## src/rtl/repetition_tx.sv

```systemverilog
`default_nettype none
// ============================================================================
// Module      : repetition_tx
// Description : Serial transmitter for a repetition-coded link. Accepts a
//               DATA_W-bit word over valid/ready and sends every data bit
//               REP consecutive times, LSB first, one code bit per clock.
//               The far end majority-votes each REP-bit group.
// Revision    : 1.0 - initial release
// ----------------------------------------------------------------------------
// Parameters  : DATA_W - data word width
//               REP    - copies per data bit (odd, >= 3)
// Ports       : clk      - system clock, rising edge
//               rst_n    - asynchronous active-low reset
//               in_val   - producer offers a word
//               in_rdy   - word can be accepted this cycle (combinational)
//               in_data  - word to transmit, sampled on accept
//               tx_out   - current code bit
//               tx_val   - tx_out is valid
//               tx_sof   - first code bit of a frame
//               busy     - frame in progress (same as tx_val)
// Option      : REPETITION_TX_ERR_INJECT_EN adds inj_en / inj_bit / inj_copy,
//               sampled on accept; inverts the one code bit at
//               (inj_bit, inj_copy) when inj_en was set.
// ============================================================================
module repetition_tx #(
    parameter int DATA_W = 8,
    parameter int REP    = 3
) (
    input  logic              clk,
    input  logic              rst_n,
    input  logic              in_val,
    output logic              in_rdy,
    input  logic [DATA_W-1:0] in_data,
`ifdef REPETITION_TX_ERR_INJECT_EN
    input  logic                                            inj_en,
    input  logic [((DATA_W > 1) ? $clog2(DATA_W) : 1)-1:0] inj_bit,
    input  logic [((REP > 1) ? $clog2(REP) : 1)-1:0]       inj_copy,
`endif
    output logic              tx_out,
    output logic              tx_val,
    output logic              tx_sof,
    output logic              busy
);

    localparam int BW = (DATA_W > 1) ? $clog2(DATA_W) : 1;
    localparam int CW = (REP > 1) ? $clog2(REP) : 1;

    localparam logic [BW-1:0] c_LAST_BIT  = BW'(DATA_W - 1);
    localparam logic [CW-1:0] c_LAST_COPY = CW'(REP - 1);
    localparam logic [BW-1:0] c_BIT_ONE   = BW'(1);
    localparam logic [CW-1:0] c_COPY_ONE  = CW'(1);

    typedef enum logic [0:0] {
        ST_IDLE = 1'b0,
        ST_SEND = 1'b1
    } state_t;

    state_t              state_q,    state_d;
    logic [DATA_W-1:0]   shift_q,    shift_d;
    logic [BW-1:0]       bit_cnt_q,  bit_cnt_d;
    logic [CW-1:0]       copy_cnt_q, copy_cnt_d;
    logic                tx_out_q,   tx_out_d;
    logic                tx_val_q,   tx_val_d;
    logic                tx_sof_q,   tx_sof_d;

    logic                w_last;
    logic                w_accept;
    logic                w_code;
    logic                w_flip;

    // Counters and outputs are registered together, so (bit_cnt_q, copy_cnt_q)
    // always name the code bit currently on tx_out. The next-state values
    // therefore name the code bit that will appear after the coming edge.
    always_comb begin
        w_last   = (state_q == ST_SEND) && (bit_cnt_q == c_LAST_BIT) &&
                   (copy_cnt_q == c_LAST_COPY);
        in_rdy   = (state_q == ST_IDLE) || w_last;
        w_accept = in_val && in_rdy;

        state_d    = state_q;
        shift_d    = shift_q;
        bit_cnt_d  = bit_cnt_q;
        copy_cnt_d = copy_cnt_q;
        tx_val_d   = 1'b0;
        tx_sof_d   = 1'b0;

        if (w_accept) begin
            // Also covers the last code bit, giving gapless back-to-back frames.
            state_d    = ST_SEND;
            shift_d    = in_data;
            bit_cnt_d  = '0;
            copy_cnt_d = '0;
            tx_val_d   = 1'b1;
            tx_sof_d   = 1'b1;
        end else if (w_last) begin
            state_d = ST_IDLE;
        end else if (state_q == ST_SEND) begin
            tx_val_d = 1'b1;
            if (copy_cnt_q == c_LAST_COPY) begin
                copy_cnt_d = '0;
                bit_cnt_d  = bit_cnt_q + c_BIT_ONE;
                shift_d    = shift_q >> 1;
            end else begin
                copy_cnt_d = copy_cnt_q + c_COPY_ONE;
            end
        end

        w_code   = tx_val_d & shift_d[0];
        tx_out_d = w_code ^ w_flip;
    end

`ifdef REPETITION_TX_ERR_INJECT_EN
    logic          inj_en_q,   inj_en_d;
    logic [BW-1:0] inj_bit_q,  inj_bit_d;
    logic [CW-1:0] inj_copy_q, inj_copy_d;

    // Injection settings travel with the word; out-of-range indices can never
    // match because the counters never pass their terminal values.
    always_comb begin
        inj_en_d   = inj_en_q;
        inj_bit_d  = inj_bit_q;
        inj_copy_d = inj_copy_q;
        if (w_accept) begin
            inj_en_d   = inj_en;
            inj_bit_d  = inj_bit;
            inj_copy_d = inj_copy;
        end
        w_flip = tx_val_d && inj_en_d && (inj_bit_d == bit_cnt_d) &&
                 (inj_copy_d == copy_cnt_d);
    end

    always_ff @(posedge clk or negedge rst_n) begin
        if (!rst_n) begin
            inj_en_q   <= 1'b0;
            inj_bit_q  <= '0;
            inj_copy_q <= '0;
        end else begin
            inj_en_q   <= inj_en_d;
            inj_bit_q  <= inj_bit_d;
            inj_copy_q <= inj_copy_d;
        end
    end
`else
    assign w_flip = 1'b0;
`endif

    always_ff @(posedge clk or negedge rst_n) begin
        if (!rst_n) begin
            state_q    <= ST_IDLE;
            shift_q    <= '0;
            bit_cnt_q  <= '0;
            copy_cnt_q <= '0;
            tx_out_q   <= 1'b0;
            tx_val_q   <= 1'b0;
            tx_sof_q   <= 1'b0;
        end else begin
            state_q    <= state_d;
            shift_q    <= shift_d;
            bit_cnt_q  <= bit_cnt_d;
            copy_cnt_q <= copy_cnt_d;
            tx_out_q   <= tx_out_d;
            tx_val_q   <= tx_val_d;
            tx_sof_q   <= tx_sof_d;
        end
    end

    assign tx_out = tx_out_q;
    assign tx_val = tx_val_q;
    assign tx_sof = tx_sof_q;
    assign busy   = tx_val_q;

endmodule
`default_nettype wire
```

## config.mk

```make
export PLATFORM = asap7
export DESIGN_NAME = repetition_tx
export DESIGN_NICKNAME = d
export VERILOG_FILES = /design/src/rtl/repetition_tx.sv
export SDC_FILE = /design/constraint.sdc
export NUM_CORES = 1
export LEC_CHECK = 0
export ABC_AREA = 1
export BUFFER_PORTS_ARGS = -buffer_cell BUFx2_ASAP7_75t_R
export CAP_MARGIN = 20
export CORE_ASPECT_RATIO = 1.2
export CORE_MARGIN = 1.2
export CORE_UTILIZATION = 56
export CORNER = BC
export DETAILED_ROUTE_END_ITERATION = 8
export GPL_TIMING_DRIVEN = 0
export PLACE_DENSITY_LB_ADDON = 0.1
export SLEW_MARGIN = 10
export SYNTH_ARGS = -nofsm -noshare
export SYNTH_HDL_FRONTEND = slang
export SYNTH_SLANG_ARGS = --single-unit
```

## constraint.sdc

```tcl
# times in ps, capacitances in fF
create_clock -name clk -period 240 [get_ports clk]
set_input_delay 12 -clock clk [delete_from_list [all_inputs] [get_ports clk]]
set_output_delay 12 -clock clk [all_outputs]
set_load 0.5 [all_outputs]
```

==> results of run 1 <==
==> routing by layer <==
metal / vias up / part of all wire, % / track usage [%]
M5: 0 / 5.0 / 2.751
M1: 365 / - / -
M2: 500 / 36 / 10.86
M3: 35 / 52 / 12.35
M4: 12 / 5.4 / 1.729
M6: 0 / 0 / 0
M7: - / 0 / 0
==> cell type report <==
cell class | instances | area [µm²]
sequential | 17 | 6.444
multi-input combinational | 57 | 6.124
fill | 120 | 5.088
timing repair buffer | 25 | 1.823
tap | 38 | 1.108
inverter | 18 | 0.8748
tie | 17 | 0.7436
clock buffer | 4 | 0.2916
buffer | 2 | 0.2187
==> placed cells by master (no fill, tap or decap), drive strengths merged <==
cell type,n
BUF,31
NAND2,28
INV,18
DFFASRHQN,17
TIEHI,17
AOI21,9
AND3,8
OAI21,2
NOR3,2
OAI22,2
NOR2,2
NAND3,2
OA21,1
AOI211,1
==> power breakdown <==
group          switching (µW)  internal, µW
Sequential               40.8           156
Clock                    31.8          22.3
Combinational             141          83.4
Total                     213           262
==> per-stage QoR <==
| stage | setup WS [ps] | cells | utilization (%) | area [µm²] |
|---|---|---|---|---|
| 6_report | 45.88 | 178 | 77.60 | 17.63 |
| 3_5_place_dp | 49.21 | 164 | 73.11 | 16.61 |
| 2_1_floorplan | 62.29 | 111 | - | 14.41 |
| 5_1_grt | 38.71 | 178 | 77.60 | 17.63 |
| 4_1_cts | 45.88 | 178 | 77.60 | 17.63 |
| 3_3_place_gp | 51.88 | 164 | 73.11 | 16.61 |
==> critical path, stage by stage (launching register included) <==
cell and delay, ps:
DFFASRHQNx1_ASAP7_75t_R 60, NOR2x2_ASAP7_75t_R 18, NAND2x2_ASAP7_75t_R 19, OAI21x1_ASAP7_75t_R 22, AOI21x1_ASAP7_75t_R 36, NAND2x1_ASAP7_75t_R 12
NAND2x1_ASAP7_75t_R 10
==> worst paths after layout <==
| path | to | slack (ps) | cells past startpoint |
|---|---|---|---|
| worst max-delay path | shift_q[4] | 46 | 6 |
| worst max register to register | shift_q[4] | 46 | 6 |
| min in group asynchronous | shift_q[2] | 7 | 3 |
| worst min-delay path | state_q | 2 | 3 |
| worst min register to register | shift_q[7] | 49 | 3 |
| max in group asynchronous | copy_cnt_q[1] | 222 | 3 |
==> Yosys cell counts, drive strengths merged <==
library cell   n
NAND3          2
OAI21          2
NOR2           2
NAND2         28
NOR3           2
BUF            2
AOI21          9
TIEHI          1
INV           18
DFFASRHQN     17
AND3           8
OAI22          2
AOI211         1
OA21           1
==> state kept, by name, indices dropped and copies added, names as in the netlist <==
name	cells
tx_out	1
busy	1
tx_sof	1
copy_cnt_q	2
shift_q	8
state_q	1
bit_cnt_q	3
==> logic make-up (layout without fill, tap and decap cells) <==
| group | Yosys count | after routing |
|---|---|---|
| compound gates | 15 | 15 |
| other cells | 1 | 17 |
| simple gates | 42 | 42 |
| buf+inv | 20 | 49 |
| flops | 17 | 17 |
==> repair_timing <==
action / 4_1_cts / 5_1_grt
setup endpoints to repair: 0 / 0
hold endpoints to repair: 26 / 0
resized for setup: 0 / 0
hold buffers: 10 / 0
==> metrics list, run 1 <==
* Required time of the critical path: 259 ps
- Highest Clock Rate: 5151 MHz
- Num CTS Buffers: 3
- The clock period could shrink to 194.1 ps.
- Relative to the synthesized area, the layout overhead comes to 28.62%.
* Post-layout power: 474.8 µW
- Die boundary height: 7.819 µm
- Power spread over the standard cell area amounts to 26940 nW/µm².
- A synthesized cell averages 0.1443 µm².
* Final #Nets: 152
* M4 Wirelength: 12 µm
- The floorplan step defined a core boundary enclosing 22.72 µm².
- For the final database, setup skew stands at 2.263 ps.
- The initialized floorplan defines 19 standard-cell rows.
* Synthesized-area fraction occupied by and/or/nand/nor cells: 31.17%
* Share of final-layout standard cells stronger than drive strength 1: 27.86%
- The clock drives 17 sinks.
* CP Class: flip-flop to flip-flop
- Source of the critical timing path: bit_cnt_q[0]
* Cell at the root of the clock tree: BUFx2_ASAP7_75t_R
- Main combinational cell family by area after synthesis: simple AND/OR/NAND/NOR gates
* Count of input and output buffers: 15
- After Yosys synthesis, XOR and XNOR cells account for 0% of the synthesized area.
- The HPWL after detailed placement is 169.2 µm.
- Setup repair after global routing left no endpoint under its margin.
- Worst-Skew Late Latency: 32 ps
* WL/cell: 1.242 µm
* Final number of hold-violating endpoints: 0
- Final-report setup violation count: 0
* Number of warnings printed during yosys synthesis: 1
- TritonCTS clock tree: built
- For this run, the detailed router's first-pass iteration total came to 2.
- Kind of launch point of the worst setup path: flip-flop
* Post-synth top area cell: DFFASRHQNx1_ASAP7_75t_R
- The worst setup path is captured at a flip-flop.
- Final critical-path share of the clock period: 80.88%
* # Max-Cap Violations: 0
- M3 WL: 116 µm
- The worst hold path belongs to the class primary input to flip-flop.
- At the worst endpoint, the arrival time is 213 ps.
* Max VDD drop: 10620 µV
* Outcome: finished, final reports clean
- Worst min-delay path startpoint: in_val
- Via count: 912
- The mapped netlist covers 13.71 µm².
- 0 antenna diodes ended up in the layout.
- Along the worst path, the maximum fanout reaches 8.
- Number of distinct library cell variants in the gate-level netlist after synthesis: 21
* Buffers inserted during post-CTS setup optimization: 0
- Post-synthesis adder-cell area fraction: 0%
- Vias in the first global route: 915
- Startpoint of the worst-slack reg-to-reg timing path: bit_cnt_q[0]
- Entering global routing, the biggest net connects 18 pins.
* Synthesis-stage register bit count: 17
- The number of slew-limit violations in the final report came to 0.
- Headroom to the max-slew limit came out at 80.35%.
- Maximum level of the CTS H-tree: 1
- Top post-synthesis cells by area: DFFASRHQNx1_ASAP7_75t_R, NAND2x1_ASAP7_75t_R, AOI21x1_ASAP7_75t_R
* Die span in x: 6.916 µm
* Die Footprint: 54.08 µm²
* Maximum count of clock buffers along a single path: 2
* Routed Wire Length: 221 µm
- Post-synth top area share: 47.02%
* Leakage power total: 0.008630 µW
- Initial DRC Count: 10
- The synthesized netlist devotes 13.51% of its cell area to compound gates.
- After routing, the total negative slack on setup checks comes to 0 ps.
* Worst Hold Margin: 1.997 ps
- After technology mapping, the gate count stands at 95.
* Clock-pin slew of the registers on the worst-case setup and hold paths: 20 ps
- Routability-driven placement finished with a final weighted congestion of 0.4712.
* I/O pin count: 16
- Using the TritonRoute via totals, the vias-per-cell ratio works out to 5.124.
- Wire length of the first global-routing pass: 390 µm
- Sequential share of the synthesized area: 47.02%
- Global routing used 5.675% of the available tracks.
* Drc violations: 0
- Slew @ Worst Pin: 62.87 ps
* Initial Util: 60.33%
* M2 WL: 79 µm
- Summed over all layers, the global routing overflow is 0.
- Number of nets still failing antenna checks after routing: 0
Note: power is estimated with default switching activity, not from simulation.
==> run 2, diff against run 1 <==
==> constraint.sdc (replaced) <==
# times in ps, capacitances in fF
create_clock -name clk -period 196 [get_ports clk]
set_input_delay 9.8 -clock clk [delete_from_list [all_inputs] [get_ports clk]]
set_output_delay 9.8 -clock clk [all_outputs]
set_load 0.5 [all_outputs]
==> run 2 against run 1 <==
Non-clock buffer count rose by 7. Global-route usage barely moved. Combinational power rose by 31%. First-iteration DRC count rose by 80%. Clock power rose by 23%. Power rose by 27%. Routed wire length rose by 6.8%. Sequential power rose by 23%. Count of clock-buffer cells in the layout did not move. Utilization rose by 3.1 points. Worst setup slack got worse by 37 ps. Critical path type is now flip-flop to output port. Critical endpoint is now in_rdy. Highest routed layer unchanged.
==> metrics list, run 2 (synthesis results as in run 1) <==
* Vias per std cell: 5.178
- Data on the critical path is required at its endpoint by 186 ps.
- Across the whole layout, storage elements account for 6.444 µm².
- The startpoint identified for the worst register-to-register timing path is copy_cnt_q[0].
- For this run, the post-layout net count is 159.
* Vias in the first global route: 922
- In the detailed route, the total length drawn on M4 is 19 µm.
- Cell internal power was estimated by the tool at 333.4 µW.
- Switching share of power: 44.72%
* Worst-Skew Late Latency: 32 ps
- With fillers left out, the area of the finished cells amounts to 18.34 µm².
- Initial DRC Count: 18
- The clock arrives with 2.577 ps of skew.
- At the end of routability-driven placement, the weighted congestion stood at 0.4712.
- Of the available clock period, the critical path in the final layout requires 95.62%.
- Sw power: 269.8 µW
- Routed Wire Length: 236 µm
- Outcome: finished, final reports clean
* Number of sinks handled by clock tree synthesis: 17
- Multi-input logic area: 6.255 µm²
- Max_slew headroom: 83.51%
- Of all nets on the critical path, the largest fanout is 5.
* Die Footprint: 54.08 µm²
* Source of the critical timing path: copy_cnt_q[1]
- Most common cell after layout, fill and taps aside: BUFx2_ASAP7_75t_R
- The number of clock buffers added by TritonCTS is 3.
- The path class of the tightest hold or removal check is primary input to flip-flop.
- The number of placed instances, taps included, is 164.
- For the worst setup path, the data arrival time is 178 ps.
- The final count of hold timing violations was 0.
* I/O pin count: 16
- Summed over all layers, the global routing overflow is 0.
- Antenna cells: 0
* Final-report setup violation count: 0
- The clock passes through at most 2 buffers.
* Slew @ Worst Pin: 52.75 ps
* Worst min-delay path startpoint: in_data[2]
- Non-filler cells, final: 185
* Via count: 958
- Largest register by flop count: shift_q
* Share of final-layout standard cells stronger than drive strength 1: 31.97%
* Leakage power total: 0.009180 µW
- Of the total power, registers draw 40.3%.
- Std cell rows: 19
- The filler cells instantiated in the layout total 114.
* Post-detailed-placement half-perimeter wirelength: 169.2 µm
- The die is 7.819 µm tall.
- After floorplanning, the core was sized to cover 22.72 µm².
- Delay of the slowest cell on the worst path: 64 ps
* GRT Total Usage: 5.715%
- In the routed design, unresolved DRC markers number 0.
- Power density cells: 32890 nW/µm²
* Number of nets still failing antenna checks after routing: 0
- Clock network fraction of total power: 11.0%
- Max-cap violations in this run came to 0.
- TritonCTS built the clock tree.
- For this configuration, the core starts out at a cell density of 60.33%.
* M3 WL: 123 µm
- Number of search-and-repair iterations in the first detailed-routing pass: 2
* Placed cell area: 16.61 µm²
- The critical path in this run is classified as flip-flop to output port.
- Combinational share of power: 48.7%
- Number of flip-flops in the largest register: 8
* Highest Clock Rate: 5336 MHz
- Top flop regs: shift_q x8, bit_cnt_q x3, copy_cnt_q x2
- From left edge to right edge, the die measures 6.916 µm.
- Final worst path period need: 187.4 ps
* Final TNS setup: 0 ps
* Cell at the root of the clock tree: BUFx2_ASAP7_75t_R
- In the layout the commonest cells are BUFx2_ASAP7_75t_R, NAND2x1_ASAP7_75t_R, DFFASRHQNx1_ASAP7_75t_R, TIEHIx1_ASAP7_75t_R, INVx1_ASAP7_75t_R.
* WL/cell: 1.276 µm
- Maximum level of the CTS H-tree: 1
- The first global-routing pass estimated 393 µm of wire.
- Count of input and output buffers: 15
* Kind of launch point of the worst setup path: flip-flop
* M2 WL: 81 µm
- The number of slew-limit violations in the final report was 0.
* Max VDD drop: 12540 µV
* Crit. End Element: output port
* Area overhead of the layout relative to synthesis: 33.83%
- Master of the slowest instance on the critical path: DFFASRHQNx1_ASAP7_75t_R
- Setup repair after global routing left no endpoint under its margin.
- Clock-pin slew of the registers on the worst-case setup and hold paths: 21 ps
- Post-layout power: 603.2 µW
- Entering global routing, the biggest net connects 18 pins.
- Ordered cell list for the critical path: INVx2, NAND3x2, OAI21x1, BUFx2
==> run 2: cell count changes in the layout (fill, tap and decap cells not counted) <==
cell / previous run / this run
NOR3x2_ASAP7_75t_R: 0 / 1
BUFx6f_ASAP7_75t_R: 1 / 2
BUFx2_ASAP7_75t_R: 30 / 36
NOR3x1_ASAP7_75t_R: 2 / 1
==> run 2: layer usage <==
layer | share of wire, % | vias to the layer above | GRT usage (%)
M1 | - | 378 | -
M2 | 34 | 505 | 11.07
M3 | 52 | 61 | 12.47
M4 | 8.1 | 14 | 1.579
M5 | 5.1 | 0 | 2.751
M6 | 0 | 0 | 0
M7 | 0 | - | 0
==> run 2: cell type report <==
type | instances | share of cell area (%)
Buffer | 2 | 1.192
Clock buffer | 4 | 1.590
Inverter | 18 | 4.769
Multi-Input combinational cell | 57 | 34.10
Sequential cell | 17 | 35.14
Tap cell | 38 | 6.041
Tie cell | 17 | 4.054
Timing Repair Buffer | 32 | 13.12
==> run 2: repair_timing <==
item | in CTS | in global routing
endpoints found under the hold margin | 29 | 4
setup endpoints to repair | 0 | 8
setup buffers | 0 | 1
gates resized for setup | 0 | 1
hold buffers | 12 | 4
==> run 2: final timing paths <==
| path | end | slack, ps | depth (start not counted) |
|---|---|---|---|
| worst max-delay path | in_rdy | 9 | 4 |
| worst min-delay path | shift_q[2] | 1 | 4 |
| worst max register to register | shift_q[0] | 10 | 7 |
| worst min register to register | shift_q[7] | 49 | 3 |
| max in group asynchronous | bit_cnt_q[2] | 180 | 3 |
| min in group asynchronous | shift_q[4] | 4 | 3 |
==> run 2: power by group through the flow <==
stage                     combinational (µW)  sequential, µW  clock (µW)
after floorplan                          231             240           0
after global placement                   264             243           0
after detailed placement                 270             245           0
after CTS                                276             241        67.4
after global routing                     311             247        72.0
final                                    294             243        66.4
==> run 2: metrics by stage <==
step	hold slack (ps)	setup WS [ps]	utilization [%]
floorplan	-7.104	18.29	-
global placement	16.58	7.878	73.11
detailed placement	16.46	5.210	73.11
CTS	0.06843	1.883	78.24
global route	0.2454	0.4586	80.74
finish	1.103	8.584	80.74
==> run 2: critical path: cells and delay by family, from the launching register on <==
kind | cells | cell delay (ps)
compound gates | 1 | 27
simple gates | 1 | 13
buf+inv | 2 | 39
flops | 1 | 64
==> run 3, diff against run 2 <==
--- a/config.mk
+++ b/config.mk
@@ -10,8 +10,9 @@
 export CAP_MARGIN = 20
 export CORE_ASPECT_RATIO = 1.2
 export CORE_MARGIN = 1.2
-export CORE_UTILIZATION = 56
+export CORE_UTILIZATION = 60
 export CORNER = BC
+export CTS_BUF_LIST = BUFx16f_ASAP7_75t_R
 export DETAILED_ROUTE_END_ITERATION = 8
 export GPL_TIMING_DRIVEN = 0
 export PLACE_DENSITY_LB_ADDON = 0.1
==> constraint.sdc (replaced) <==
# times in ps, capacitances in fF
create_clock -name clk -period 230 [get_ports clk]
set_input_delay 11.5 -clock clk [delete_from_list [all_inputs] [get_ports clk]]
set_output_delay 11.5 -clock clk [all_outputs]
set_load 0.5 [all_outputs]
==> run 3 against run 2 <==
Power up 0.43%. Die area down 4.5%. First-iteration DRC count is 67% lower. Clock skew fell by 1.4 ps. Combinational power decreased by 20%. Clock power up 150%. Largest power group unchanged. Register-to-register slack improved by 24 ps. Critical path type is now flip-flop to flip-flop. Sequential share of layout area rose by 0.40 points. Critical endpoint is now shift_q[3].
==> metrics list, run 3 (synthesis results as in run 1) <==
- For this design, the slowest cell found on the critical path is DFFASRHQNx1_ASAP7_75t_R.
- I/O pin count: 16
- The initialized floorplan defines 18 standard-cell rows.
* Worst-case clock skew: 1.215 ps
* Initial DRC Count: 6
* Crit. End Element: flip-flop
* Largest register by flop count: shift_q
* TritonCTS clock tree: built
* WL/cell: 1.299 µm
- Via count: 933
* Maximum count of clock buffers along a single path: 2
- The number of slew-limit violations in the final report was 0.
- After clock tree synthesis, the flow added hold-fix buffers numbering 8.
* Final number of hold-violating endpoints: 0
- Relative to the synthesized area, the layout overhead comes to 32.34%.
- Share of final-layout standard cells stronger than drive strength 1: 26.09%
- Measured along the y axis, the die boundary spans 7.634 µm.
- The worst hold path belongs to the class primary input to asynchronous set/reset pin.
* Largest net degree at the start of global routing: 18
- Register-to-register path setup slack: 33 ps
* # Max-Cap Violations: 0
* Final Instance Area: 18.14 µm²
* M2 WL: 73 µm
* Slew @ Worst Pin: 62.34 ps
- Top flop regs: shift_q x8, bit_cnt_q x3, copy_cnt_q x2
- The region available for standard cell placement spans 21.00 µm².
- Worst-Skew Late Latency: 28 ps
- M4 Wirelength: 31 µm
- For this run, design rule violations remaining after detail routing come to 0.
- The number of antenna diodes in the final layout is 0.
- Across all hold checks on the routed design, the worst slack comes to 1.435 ps.
- Dividing the detail-routed via count by the number of cells gives 5.362.
- The routed design uses 116 µm of M3 wire.
- Buffers placed on the I/O ports in this run total 15.
- Highest-count cells in the layout ignoring fill and taps: NAND2x1_ASAP7_75t_R, BUFx2_ASAP7_75t_R, DFFASRHQNx1_ASAP7_75t_R, TIEHIx1_ASAP7_75t_R, INVx1_ASAP7_75t_R
* Setup ws final: 33.34 ps
- The routed design has 226 µm of wire.
* Final-report setup violation count: 0
* Arrival time of data at the critical path endpoint: 210 ps
* Die Footprint: 51.62 µm²
- On the critical path the largest part of the delay comes from simple AND/OR/NAND/NOR gates.
* Initial Util: 65.28%
- Across every metal layer, demand over resource in global routing totals 5.963%.
* Number of sinks handled by clock tree synthesis: 17
- For this run, the top clock speed supported by timing is 5085 MHz.
- Data on the critical path is required at its endpoint by 243 ps.
- Critical path buffer and inverter count: 0
- The number of global-route vias before repair came to 898.
- From left edge to right edge, the die measures 6.762 µm.
- Leaving out fill and tap cells, the most frequent cell in the layout is NAND2x1_ASAP7_75t_R.
* Filler cell count in the final layout: 87
- Post-layout power: 605.8 µW
- In this run the tightest slew margin relative to its limit is 80.52%.
* Remaining global-route overflow: 0
- Wire length of the first global-routing pass: 389 µm
- Cell at the root of the clock tree: BUFx16f_ASAP7_75t_R
- Most repeated library cell on the critical path: NAND2x1_ASAP7_75t_R
* Kind of launch point of the worst setup path: flip-flop
- Placed cell area: 16.55 µm²
* Setup WS pre-CTS: 41.69 ps
- At the end of routability-driven placement, the weighted congestion stood at 0.4723.
- Final TNS setup: 0 ps
* Number of nets still failing antenna checks after routing: 0
- Once the clock tree was built, the resizer swapped 0 gates to a different size.
- Final critical-path share of the clock period: 85.51%
- Setup repair after global routing left no endpoint under its margin.
* Outcome: finished, final reports clean
* Final #Nets: 150
- The signal on the critical path passes through NOR2x2, NAND2x2, OAI21x1, AOI21x1, NAND2x1, NAND2x1.
- CP Class: flip-flop to flip-flop
* Number of search-and-repair iterations in the first detailed-routing pass: 4
- Delay of the slowest cell on the worst path: 56 ps
- Power density cells: 33400 nW/µm²
- Maximum level of the CTS H-tree: 1
- Buffers inserted during post-CTS setup optimization: 0
* Leakage power total: 0.009364 µW
* Max FO, Critical Path: 8
* Final worst path period need: 196.7 ps
- Num CTS Buffers: 3
- Number of flip-flops in the largest register: 8
- Post-detailed-placement half-perimeter wirelength: 151.9 µm
* Clock-pin slew of the registers on the worst-case setup and hold paths: 7 ps
- The worst-case IR drop observed on VDD is 13320 µV.
[run 3: cell count changes in the layout (fill, tap and decap cells not counted)]
cell	before	now
NOR3x1_ASAP7_75t_R	1	2
BUFx16f_ASAP7_75t_R	0	3
NOR3x2_ASAP7_75t_R	1	0
BUFx6f_ASAP7_75t_R	2	1
INVx1_ASAP7_75t_R	15	16
BUFx2_ASAP7_75t_R	36	24
[run 3: final timing paths]
| path | endpoint | depth (start not counted) | from |
|---|---|---|---|
| min in group clk | shift_q[0] | 3 | in_data[0] |
| max | shift_q[3] | 6 | bit_cnt_q[0] |
| max reg2reg | shift_q[3] | 6 | bit_cnt_q[0] |
| min | shift_q[3] | 2 | rst_n |
| max in group asynchronous | copy_cnt_q[1] | 2 | rst_n |
| min reg2reg | shift_q[5] | 3 | shift_q[5] |
[run 3: area by class of cell]
| type | count | area (µm²) | area share, % |
|---|---|---|---|
| multi-input combinational | 57 | 6.124 | 33.76 |
| tie | 17 | 0.7436 | 4.100 |
| sequential | 17 | 6.444 | 35.53 |
| tap | 36 | 1.050 | 5.788 |
| timing repair buffer | 23 | 1.677 | 9.244 |
| buffer | 2 | 0.2187 | 1.206 |
| inverter | 18 | 0.8748 | 4.823 |
| clock buffer | 3 | 0.9623 | 5.305 |
| clock inverter | 1 | 0.04374 | 0.2412 |
[run 3: routing by layer]
metal | up-vias | share of wire [%] | GRT usage (%)
M2 | 499 | 32 | 12.78
M3 | 63 | 51 | 12.05
M5 | 0 | 2.2 | 2.058
M4 | 10 | 14 | 2.290
M7 | - | 0 | 0
M6 | 0 | 0 | 0
M1 | 361 | - | -
[run 3: power by group]
part	switching, µW	total (µW)	leakage (µW)	internal [µW]
sequential	42.5	207	0.00192	165
combinational	148	234	0.00645	86.4
clock	44.7	165	0.000995	120
[run 3: stage by stage]
step / util (%) / instances
6_report: 86.39 / 174
5_1_grt: 86.39 / 174
3_5_place_dp: 78.82 / 162
4_1_cts: 86.39 / 174
3_3_place_gp: 78.82 / 162
2_1_floorplan: - / 111
